==> src/rtl/ofs_plat_host_chan_burst_pkg.sv <==
// ofs_plat_host_chan_burst_pkg: shared types, default geometry and page-distance helper for the burst splitter.
package ofs_plat_host_chan_burst_pkg;
    localparam int DEF_DATA_WIDTH = 512;
    localparam int DEF_ADDR_WIDTH_LINES = 42;
    localparam int DEF_REQ_LEN_WIDTH = 8;
    localparam int DEF_MAX_BURST_LINES = 4;
    localparam int DEF_PAGE_BYTES = 4096;
    localparam int PAGE_LINES = DEF_PAGE_BYTES * 8 / DEF_DATA_WIDTH;
    localparam int BURST_LEN_WIDTH = $clog2(DEF_MAX_BURST_LINES) + 1;
    typedef logic [DEF_ADDR_WIDTH_LINES-1:0] t_line_addr;
    typedef logic [BURST_LEN_WIDTH-1:0] t_burst_len;
    typedef logic [DEF_REQ_LEN_WIDTH:0] t_req_len;
    typedef enum logic {IDLE, SPLIT} t_state;
    function automatic int unsigned lines_to_page(input int unsigned addr_low, input int unsigned page_lines);
        return page_lines - (addr_low & (page_lines - 1));
    endfunction
endpackage

==> src/rtl/ofs_plat_host_chan_burst_len_calc.sv <==
// ofs_plat_host_chan_burst_len_calc: next burst length from current address and lines remaining.
// OFS_PLAT_HOST_CHAN_BURST_NATURAL_ALIGN_EN restricts bursts to naturally aligned powers of two.
module ofs_plat_host_chan_burst_len_calc
    import ofs_plat_host_chan_burst_pkg::*;
#(
    parameter int ADDR_WIDTH_LINES = 42,
    parameter int REQ_LEN_WIDTH = 8,
    parameter int MAX_BURST_LINES = 4,
    parameter int N_PAGE_LINES = 64
) (
    input  logic [ADDR_WIDTH_LINES-1:0]          cur_addr,
    input  logic [REQ_LEN_WIDTH:0]               remaining,
    output logic [$clog2(MAX_BURST_LINES):0]     len
);
    localparam int LW = $clog2(MAX_BURST_LINES) + 1;
    localparam int unsigned MAXL = MAX_BURST_LINES;
    int unsigned addr_low, lim;
    always_comb begin
        addr_low = 32'(cur_addr & ADDR_WIDTH_LINES'(N_PAGE_LINES - 1));
        lim = lines_to_page(addr_low, N_PAGE_LINES);
        lim = (32'(remaining) < lim) ? 32'(remaining) : lim;
        lim = (MAXL < lim) ? MAXL : lim;
`ifdef OFS_PLAT_HOST_CHAN_BURST_NATURAL_ALIGN_EN
        len = '0;
        for (int i = 0; i < LW; i++)
            if ((32'd1 << i) <= lim && (addr_low & ((32'd1 << i) - 32'd1)) == 0) len = LW'(32'd1 << i);
`else
        len = LW'(lim);
`endif
    end
endmodule

==> src/rtl/ofs_plat_host_chan_burst_splitter.sv <==
// ofs_plat_host_chan_burst_splitter: splits multi-line requests into page-safe bursts of at most MAX_BURST_LINES.
// OFS_PLAT_HOST_CHAN_BURST_NATURAL_ALIGN_EN (optional) forces naturally aligned power-of-two bursts.
module ofs_plat_host_chan_burst_splitter
    import ofs_plat_host_chan_burst_pkg::*;
#(
    parameter int DATA_WIDTH = 512,
    parameter int ADDR_WIDTH_LINES = 42,
    parameter int REQ_LEN_WIDTH = 8,
    parameter int MAX_BURST_LINES = 4,
    parameter int PAGE_BYTES = 4096,
    parameter int TAG_WIDTH = 8
) (
    input  logic                              clk,
    input  logic                              reset_n,
    input  logic                              in_valid,
    output logic                              in_ready,
    input  logic [ADDR_WIDTH_LINES-1:0]       in_addr,
    input  logic [REQ_LEN_WIDTH-1:0]          in_len,
    input  logic [TAG_WIDTH-1:0]              in_tag,
    output logic                              out_valid,
    input  logic                              out_ready,
    output logic [ADDR_WIDTH_LINES-1:0]       out_addr,
    output logic [$clog2(MAX_BURST_LINES):0]  out_len,
    output logic [TAG_WIDTH-1:0]              out_tag,
    output logic                              out_sop,
    output logic                              out_eop
);
    localparam int PL = PAGE_BYTES * 8 / DATA_WIDTH;
    localparam int RW = REQ_LEN_WIDTH + 1;
    t_state state, state_n;
    logic [ADDR_WIDTH_LINES-1:0] cur_addr, addr_n;
    logic [RW-1:0] remaining, rem_n;
    logic [TAG_WIDTH-1:0] tag_q, tag_n;
    logic sop_q, sop_n, live;
    ofs_plat_host_chan_burst_len_calc #(
        .ADDR_WIDTH_LINES(ADDR_WIDTH_LINES),
        .REQ_LEN_WIDTH(REQ_LEN_WIDTH),
        .MAX_BURST_LINES(MAX_BURST_LINES),
        .N_PAGE_LINES(PL)
    ) len_calc (
        .cur_addr(cur_addr),
        .remaining(remaining),
        .len(out_len)
    );
    assign out_valid = state == SPLIT;
    assign out_addr = cur_addr;
    assign out_tag = tag_q;
    assign out_sop = sop_q;
    assign out_eop = remaining == RW'(out_len);
    // live keeps in_ready low while reset is held, even though IDLE would otherwise accept
    assign in_ready = live && (!out_valid || (out_ready && out_eop));
    always_ff @(posedge clk or negedge reset_n) begin
        if (!reset_n) begin
            state <= IDLE;
            cur_addr <= '0;
            remaining <= '0;
            tag_q <= '0;
            sop_q <= 1'b1;
            live <= 1'b0;
        end else begin
            state <= state_n;
            cur_addr <= addr_n;
            remaining <= rem_n;
            tag_q <= tag_n;
            sop_q <= sop_n;
            live <= 1'b1;
        end
    end
    always_comb begin
        state_n = state;
        addr_n = cur_addr;
        rem_n = remaining;
        tag_n = tag_q;
        sop_n = sop_q;
        if (out_valid && out_ready) begin
            addr_n = cur_addr + ADDR_WIDTH_LINES'(out_len);
            rem_n = remaining - RW'(out_len);
            sop_n = 1'b0;
            if (out_eop) state_n = IDLE;
        end
        if (in_valid && in_ready) begin
            addr_n = in_addr;
            rem_n = RW'(in_len) + RW'(1);
            tag_n = in_tag;
            sop_n = 1'b1;
            state_n = SPLIT;
        end
    end
endmodule
==> config.mk <==
export PLATFORM = asap7
export DESIGN_NAME = ofs_plat_host_chan_burst_splitter
export DESIGN_NICKNAME = d
export VERILOG_FILES = /design/src/rtl/ofs_plat_host_chan_burst_pkg.sv /design/src/rtl/ofs_plat_host_chan_burst_len_calc.sv /design/src/rtl/ofs_plat_host_chan_burst_splitter.sv
export SDC_FILE = /design/constraint.sdc
export NUM_CORES = 1
export LEC_CHECK = 0
export BUFFER_PORTS_ARGS = -buffer_cell BUFx2_ASAP7_75t_R
export CORE_UTILIZATION = 60
export CORNER = BC
export DETAILED_ROUTE_END_ITERATION = 12
export PLACE_DENSITY = 0.88
export SETUP_SLACK_MARGIN = 15.0
export SYNTH_ARGS = -nofsm -noshare
export SYNTH_HDL_FRONTEND = slang
export SYNTH_SLANG_ARGS = --single-unit
export TNS_END_PERCENT = 20
==> constraint.sdc <==
# times in ps, capacitances in fF
create_clock -name clk -period 940 [get_ports clk]
set_input_delay 235 -clock clk [delete_from_list [all_inputs] [get_ports clk]]
set_output_delay 235 -clock clk [all_outputs]
set_load 10 [all_outputs]
==> results.json, run 1 <==
{
  "status": "finished clean",
  "grt_first_pass_wirelength_mm": 2.32,
  "syn-cell-area_um2": 66.4,
  "cts.sinks": 62,
  "core_area_um2": 107,
  "slew_viol_final": 0,
  "synth_seq_cells": 62,
  "slowest_stage": "DFFASRHQNx1",
  "die_area_um2": 157,
  "critPathKind": "flip-flop to output port",
  "post-cts-setup-buffers": 0,
  "regArea_um2": 23.5,
  "rsz0062_at_grt": "no",
  "hp-class": "flip-flop to flip-flop",
  "post-route-period-util": 0.705,
  "synth_top_cell_by_area": "DFFASRHQNx1",
  "worstMarginPinSlew_ps": 222,
  "p_leak_nw": 47.5,
  "synth_top_area_frac": 0.354,
  "setup_viol": 0,
  "worst_setup_path_end_kind": "output port",
  "overflow": 0,
  "max_freq_mhz": 1510,
  "p_total_mw": 0.483,
  "ys.flop_type": "DFFASRHQNx1",
  "crit_family": "compound AO/OA/AOI/OAI gates",
  "synth_area_leaders": "DFFASRHQNx1, XNOR2x2, AND2x2",
  "finalHoldViolations": 0,
  "die_w_um": 12.5,
  "wl_per_cell_um": 1.96,
  "r2r-start": "out_addr[2]",
  "syn_to_final_growth_pct": 19.0,
  "grt_pass1_vias": 5066,
  "postSynthCellCount": 499,
  "vdd_drop_max_uv": 2690,
  "utilization": 0.735,
  "syn_avg_cell_area_um2": 0.133,
  "worst_ep_required_time_ps": 705,
  "detail_route.first_pass.iterations": 4,
  "antennaDiodeCount": 0,
  "vias_per_cell": 7.14,
  "cts_max_level": 3,
  "nNetsFinal": 728,
  "fin_crit_ps": 663,
  "post_cts_resized": 0,
  "hold_start": "out_sop",
  "timing.hold.ws_ps": 48.6,
  "dpl.hpwl_mm": 1.09,
  "post-route-drc-count": 0,
  "pin_count": 119,
  "routed_wirelength_mm": 1.46,
  "startpoint": "out_addr[2]",
  "tritoncts": "built",
  "slowest_delay_ps": 79,
  "multi_input_comb_area_um2": 37.5,
  "grt_start_max_net_pins": 63,
  "first_iter_violations": 127,
  "async_reset_ff_frac": 1.00,
  "fillers": 594,
  "num_vias": 5317,
  "insertion_delay_ps": 47,
  "critical_path_buf_inv_count": 1,
  "powerDensity_nw_per_um2": 6110,
  "path_max_fanout": 15,
  "setup.worst_path.start_class": "flip-flop",
  "clkTransAtPathRegs_ps": 24,
  "finalSetupTns_ps": 0,
  "fin_worst_skew_ps": 5.17,
  "port_buffers": 118,
  "drv_cap": 0,
  "gp_congestion": 0.557,
  "arrival_ps": 428,
  "row_count": 38,
  "cts_buffer_depth": 2,
  "path_common_cell": "OA211x2",
  "cts_hold_repair.buffers": 0,
  "grt_usage": 0.116,
  "seq_area_frac_synth": 0.354,
  "ant_nets": 0,
  "dieHeight_um": 12.5,
  "cts_made_buffers": 9,
  "start_util": 0.618,
  "ys_types": 39,
  "ys_warn_count": 1,
  "maxSlewHeadroom": 0.305,
  "cts_root_buf": "BUFx2",
  "crit_chain": "OR2x2 -> OA211x2 -> OA211x2 -> OR5x1 -> OA21x2 -> OR4x2 -> AO32x1 -> OA211x2 -> AO21x1 -> AND2x2 -> BUFx2",
  "drive_above_1_share": 0.442
}
-- sequential cells by signal (all words and copies together), names as in the netlist --
signal / flops
live: 1
out_sop: 1
out_addr: 42
out_valid: 1
remaining: 9
out_tag: 8
-- layer usage --
metal | up-vias | global-route usage | routed length, µm
M6 | 0 | 0 | 0
M3 | 474 | 0.224 | 694
M1 | 1977 | - | -
M2 | 2771 | 0.257 | 458
M4 | 95 | 0.0487 | 222
M7 | - | 0 | 0
M5 | 0 | 0.0452 | 84
-- final timing paths --
path / to / slack, ps / cells past startpoint
max: in_ready / 277 / 11
min: out_sop / 49 / 2
max reg2reg: out_addr[3] / 455 / 11
min reg2reg: out_sop / 49 / 2
max in group asynchronous: out_sop / 627 / 1
min in group asynchronous: out_addr[19] / 220 / 1
-- where the power goes --
part / switching, mW / internal [mW]
logic: 0.139 / 0.120
clock network: 0.0374 / 0.0332
registers: 0.0395 / 0.114
-- synthesized netlist by cell type (8+ instances only) --
master	instances
AND2x2	52
AND3x1	20
AO21x1	37
AO21x2	26
AO22x1	8
BUFx2	16
DFFASRHQNx1	62
INVx1	60
NAND2x1	14
NOR2x1	11
OA211x2	9
OA21x2	12
OAI21x1	10
OR2x2	11
OR3x1	23
OR4x1	30
OR5x1	10
XNOR2x2	37
-- per-stage QoR --
| stage | cell area (µm²) | std cells | worst slack [ps] |
|---|---|---|---|
| finish | 79.0 | 745 | 277 |
| global route | 79.0 | 745 | 266 |
| CTS | 79.0 | 745 | 280 |
| detailed placement | 77.5 | 729 | 333 |
| global placement | 77.5 | 729 | 337 |
| floorplan | 69.1 | 561 | 326 |
-- cell families after synthesis --
logic type,Yosys count,share of synthesized area
AND/OR/NAND/NOR,181,0.255
AO/OA/AOI/OAI,119,0.195
buffers and inverters,89,0.0808
flip-flops,62,0.354
XOR/XNOR,45,0.109
adder cells (fa/ha/maj),2,0.00615
other,1,0.000658
-- layout by cell type, fill, tap and decap left out, types with 3 or more instances in the layout --
master,netlist,final
BUFx2,16,129
TIEHIx1,1,63
DFFASRHQNx1,62,62
INVx1,60,60
AND2x2,52,52
AO21x1,37,37
XNOR2x2,37,37
OR4x1,30,30
AO21x2,26,26
OR3x1,23,23
AND3x1,20,20
NAND2x1,14,14
OA21x2,12,12
OR2x2,11,11
NOR2x1,11,11
OR5x1,10,10
OAI21x1,10,10
OA211x2,9,9
AO22x1,8,8
XOR2x2,7,7
AOI21x1,5,5
AOI22x1,4,4
AND4x1,3,3
-- worst register-to-register path, stage by stage (launching register included) --
cell	delay, ps
DFFASRHQNx1	79
OR2x2	30
OA211x2	28
OA211x2	26
OR5x1	37
OA21x2	28
OR4x2	37
AO32x1	29
AO32x1	72
BUFx3	55
AND2x2	46
AO21x2	19
-- final cells by class --
| class | instances | area share |
|---|---|---|
| clock buffer | 14 | 0.0175 |
| clock inverter | 2 | 0.00203 |
| timing repair buffer | 120 | 0.111 |
| tap | 76 | 0.0280 |
| sequential | 62 | 0.297 |
| multi-input combinational | 347 | 0.475 |
| tie | 63 | 0.0349 |
| inverter | 61 | 0.0343 |
Power figures use the tool's default switching activity.
==> inputs of run 2 (changes only) <==
- ABC_AREA: unset -> 1
- CORE_UTILIZATION: 60 -> 57
- PLACE_DENSITY: 0.88 -> 0.83
- clock period: 940 -> 683 ps (I/O delays scaled with it)
==> run 2 against run 1 <==
Effect of this change: die area grew 19%; via count grew 14%; largest power group unchanged; first-iteration DRC count grew 13%; critical path depth rose by 4; total power up 90%.
==> results.json, run 2 <==
{
  "synth_seq_cells": 62,
  "cts_max_level": 3,
  "drv_cap": 0,
  "vias_per_cell": 7.03,
  "timing.hold.ws_ps": 48.8,
  "pin_count": 119,
  "antennaDiodeCount": 0,
  "tritoncts": "built",
  "syn-cell-area_um2": 77.3,
  "core_area_um2": 132,
  "powerDensity_nw_per_um2": 10100,
  "seq_area_frac_synth": 0.304,
  "synth_compound_area_frac": 0.265,
  "post_cts_resized": 0,
  "crit_path_end": "in_ready",
  "ant_nets": 0,
  "start_util": 0.587,
  "yosys-top-cells-count": "INVx1, OAI21x1, NAND2x1, DFFASRHQNx1, NOR2x1",
  "synth_comb_area_leader": "simple AND/OR/NAND/NOR gates",
  "maxSlewHeadroom": 0.319,
  "post-route-drc-count": 0,
  "synth_area_leaders": "DFFASRHQNx1, OAI21x1, NAND2x1",
  "port_buffers": 118,
  "cts_hold_repair.buffers": 0,
  "row_count": 42,
  "yosysMostFrequentCell": "INVx1",
  "path_max_fanout": 9,
  "setup_viol": 0,
  "postSynthCellCount": 609,
  "overflow": 0,
  "first_iter_violations": 144,
  "status": "finished clean",
  "r2r_end": "out_addr[13]",
  "r2r_slack_ps": 150,
  "finalHoldViolations": 0,
  "routed_wirelength_mm": 1.74,
  "setup.worst_path.start_class": "flip-flop",
  "slew_viol_final": 0,
  "arrival_ps": 426,
  "wl_per_cell_um": 2.01,
  "synth_top_cell_by_area": "DFFASRHQNx1",
  "detail_route.first_pass.iterations": 3,
  "die_w_um": 13.6,
  "worstMarginPinSlew_ps": 218,
  "ys_types": 37,
  "ys_warn_count": 1,
  "grt_pass1_vias": 5923,
  "cts_made_buffers": 9,
  "max_freq_mhz": 1680,
  "synth_top_area_frac": 0.304,
  "fin_worst_skew_ps": 2.52,
  "num_vias": 6087,
  "critPathKind": "flip-flop to output port",
  "synthSimpleGateAreaFrac": 0.296,
  "vdd_drop_max_uv": 3440,
  "startpoint": "out_addr[0]",
  "cts.sinks": 62,
  "grt_start_max_net_pins": 51,
  "rsz0062_at_grt": "no",
  "worst_ep_required_time_ps": 512,
  "worst_setup_path_end_kind": "output port",
  "post-cts-setup-buffers": 0,
  "cts_root_buf": "BUFx4",
  "synth_xor_xnor_area_share": 0.0353,
  "synth_fa_ha_area_frac": 0.00698,
  "ys.flop_type": "DFFASRHQNx1",
  "r2r-start": "out_addr[0]",
  "fin_crit_ps": 596,
  "die_area_um2": 186,
  "gp_congestion": 0.562,
  "clkTransAtPathRegs_ps": 16,
  "insertion_delay_ps": 47,
  "finalSetupTns_ps": 0,
  "layout_commonest_cell": "BUFx2",
  "async_reset_ff_frac": 1.00,
  "largest_reg_flops": 42,
  "grt_first_pass_wirelength_mm": 2.80,
  "p_leak_nw": 49.8,
  "hp-class": "flip-flop to flip-flop",
  "cts_buffer_depth": 2,
  "grt_usage": 0.120,
  "drive_above_1_share": 0.276,
  "syn_avg_cell_area_um2": 0.127,
  "dieHeight_um": 13.6,
  "layout_common_cells": "BUFx2, INVx1, OAI21x1",
  "nNetsFinal": 841,
  "dpl.hpwl_mm": 1.36,
  "post-route-period-util": 0.873,
  "rr_worst_depth": 19,
  "syn_to_final_growth_pct": 17.3
}
==> run 2: report_power, final <==
part / switching, mW / internal [mW]
combinational: 0.361 / 0.182
clock: 0.0517 / 0.0763
sequential: 0.0670 / 0.180
==> run 2: how the worst min path moves through the flow <==
stage           startpoint  cells after the start          end
6_report           out_sop                      2      out_sop
5_1_grt            out_sop                      2      out_sop
4_1_cts            out_sop                      2      out_sop
3_5_place_dp       out_sop                      2      out_sop
3_3_place_gp       out_sop                      2      out_sop
2_1_floorplan  out_addr[1]                      2  out_addr[1]
==> run 2: cell type report <==
class	instances	area (µm²)
Tap cell	84	2.45
Fill cell	683	41.0
Timing Repair Buffer	121	8.92
Clock inverter	1	0.0729
Tie cell	63	2.76
Inverter	93	4.29
Clock buffer	15	2.04
Multi-Input combinational cell	427	46.6
Sequential cell	62	23.5
==> run 2: worst max-delay path: stages (launching register included) <==
cell         delay [ps]
DFFASRHQNx1          70
NAND2x2              26
NOR2x2               24
NAND3x2              17
AOI21x1              13
AND2x2               20
OAI21x1              12
AOI21x1              19
NAND2x1              16
NAND2x2              22
NAND2x2              20
XOR2x2               33
NOR2x2               11
AOI21x1              17
NOR2x2               19
BUFx2                30
==> run 2: metrics by stage <==
step / instance area [µm²] / instances / power [mW] / utilization / setup slack (ps)
floorplan: 80.0 / 671 / 0.720 / - / 166
finish: 90.7 / 866 / 0.919 / 0.689 / 86.5
global route: 90.7 / 866 / 0.948 / 0.689 / 69.6
CTS: 90.7 / 866 / 0.919 / 0.689 / 87.9
global placement: 88.6 / 850 / 0.784 / 0.673 / 152
detailed placement: 88.6 / 850 / 0.792 / 0.673 / 141
==> run 2: cells by family (layout without fill, tap and decap cells) <==
| family | Yosys count | in the layout |
|---|---|---|
| AOI/OAI and AO/OA | 182 | 182 |
| adders and majority gates | 3 | 3 |
| and+or+nand+nor | 225 | 225 |
| xor gates and xnor gates | 17 | 17 |
| DFF | 62 | 62 |
| buffers and inverters | 119 | 230 |
| other | 1 | 63 |
==> run 2: metal layers <==
metal | wire length [µm] | global-route usage | vias to the layer above
M1 | - | - | 2269
M2 | 583 | 0.263 | 3286
M3 | 846 | 0.241 | 445
M4 | 227 | 0.0370 | 87
M5 | 83 | 0.0468 | 0
M6 | 0 | 0 | 0
M7 | 0 | 0 | -
==> inputs of run 3 (changes only) <==
- PLACE_DENSITY: 0.83 -> 0.85
==> run 3 against run 2 <==
Effect of this change: critical path depth unchanged; clock power fell by 7%; die area did not move; sequential share of layout area up 0.054 points; fmax is essentially flat; via count barely moved; flip-flop and latch count unchanged; first-iteration DRC count down 29%; largest cell class unchanged; highest routed layer unchanged.
==> results.json, run 3 (synthesis gave the netlist of run 2 again) <==
{
  "layout_commonest_cell": "BUFx2",
  "clkTransAtPathRegs_ps": 17,
  "core_area_um2": 132,
  "cts_root_buf": "BUFx4",
  "worst_ep_required_time_ps": 512,
  "first_iter_violations": 102,
  "finalSetupTns_ps": 0,
  "ant_nets": 0,
  "rsz0062_at_grt": "no",
  "hold_start": "out_sop",
  "fin_crit_ps": 596,
  "max_freq_mhz": 1680,
  "overflow": 0,
  "path_max_fanout": 9,
  "vdd_drop_max_uv": 3300,
  "layout_common_cells": "BUFx2, INVx1, OAI21x1",
  "routed_wirelength_mm": 1.72,
  "cts_max_level": 3,
  "grt_start_max_net_pins": 63,
  "cts_hold_repair.buffers": 0,
  "cts_made_buffers": 9,
  "hold_path_depth": 2,
  "die_w_um": 13.6,
  "maxSlewHeadroom": 0.286,
  "setup.worst_path.start_class": "flip-flop",
  "fillers": 731,
  "post-route-period-util": 0.873,
  "routedLengthm2_um": 576,
  "r2r_end": "out_addr[19]",
  "drive_above_1_share": 0.276,
  "finalHoldViolations": 0,
  "fin_worst_skew_ps": 2.64,
  "setup_viol": 0,
  "grt_pass1_vias": 5862,
  "post-route-drc-count": 0,
  "pin_count": 119,
  "row_count": 42,
  "nNetsFinal": 841,
  "worst_setup_path_end_kind": "output port",
  "status": "finished clean",
  "hp-class": "flip-flop to flip-flop",
  "cts.sinks": 62,
  "gp_congestion": 0.560,
  "detail_route.first_pass.iterations": 4,
  "drv_cap": 0,
  "arrival_ps": 425,
  "antennaDiodeCount": 0,
  "post_cts_resized": 0,
  "wl_per_cell_um": 1.98,
  "die_area_um2": 186,
  "largest_reg_flops": 42,
  "hold_path_end": "out_sop",
  "num_vias": 6091,
  "tritoncts": "built",
  "insertion_delay_ps": 47,
  "p_total_mw": 0.910,
  "vias_per_cell": 7.03,
  "m4_wirelength_um": 222,
  "r2r-start": "out_addr[0]",
  "port_buffers": 118,
  "post-cts-setup-buffers": 0,
  "rr_worst_depth": 17,
  "grt_first_pass_wirelength_mm": 2.76,
  "wl_m3_um": 846,
  "top_layer": "M5",
  "worstMarginPinSlew_ps": 229,
  "dpl.hpwl_mm": 1.34,
  "powerDensity_nw_per_um2": 10100,
  "p_leak_nw": 49.6,
  "slew_viol_final": 0,
  "r2r_slack_ps": 176,
  "critPathKind": "flip-flop to output port",
  "dieHeight_um": 13.6,
  "cts_buffer_depth": 2,
  "syn_to_final_growth_pct": 17.1,
  "grt_usage": 0.117,
  "start_util": 0.587
}
[run 3: cell type report]
cell class / instances / area, µm² / area share
Tap cell: 84 / 2.45 / 0.0271
Inverter: 93 / 4.29 / 0.0474
Multi-Input combinational cell: 427 / 46.6 / 0.515
Clock buffer: 12 / 1.62 / 0.0179
Tie cell: 63 / 2.76 / 0.0305
Timing Repair Buffer: 121 / 8.92 / 0.0986
Sequential cell: 62 / 23.5 / 0.260
Clock inverter: 4 / 0.306 / 0.00338
[run 3: layer usage]
metal  GRT usage  vias to the layer above
M2         0.253                     3254
M5        0.0338                        0
M7             0                        -
M6             0                        0
M1             -                     2269
M3         0.238                      479
M4        0.0488                       89
[run 3: report_power, final]
| part | switching (mW) | internal (mW) | leakage (nW) |
|---|---|---|---|
| logic | 0.362 | 0.182 | 41.1 |
| registers | 0.0662 | 0.180 | 6.90 |
| clock network | 0.0555 | 0.0639 | 1.58 |
[run 3: how the worst max path moves through the flow]
stage,startpoint,end,slack (ps),cells past startpoint
after detailed placement,out_addr[0],in_ready,142,15
final,out_addr[0],in_ready,87,15
after floorplan,out_addr[4],in_ready,166,15
after global routing,out_addr[0],in_ready,69,15
after global placement,out_addr[0],in_ready,152,15
after CTS,out_addr[0],in_ready,89,15
[run 3: critical path, cell delays in order (launching register included)]
cell and delay (ps):
DFFASRHQNx1 70, NAND2x2 27, NOR2x2 23, NAND3x2 16, AOI21x1 12, AND2x2 19, OAI21x1 12, AOI21x1 19
NAND2x1 16, NAND2x2 23, NAND2x2 20, XOR2x2 33, NOR2x2 12, AOI21x1 18, NOR2x2 19, BUFx2 30
[run 3: through the flow]
stage / util / instances / area (µm²) / setup WS, ps / hold slack, ps
floorplan: - / 671 / 80.0 / 166 / 50.1
CTS: 0.687 / 866 / 90.5 / 88.8 / 49.0
global route: 0.687 / 866 / 90.5 / 69.1 / 49.7
detailed placement: 0.673 / 850 / 88.6 / 142 / 49.1
global placement: 0.672 / 849 / 88.4 / 152 / 47.8
finish: 0.687 / 866 / 90.5 / 86.8 / 48.9
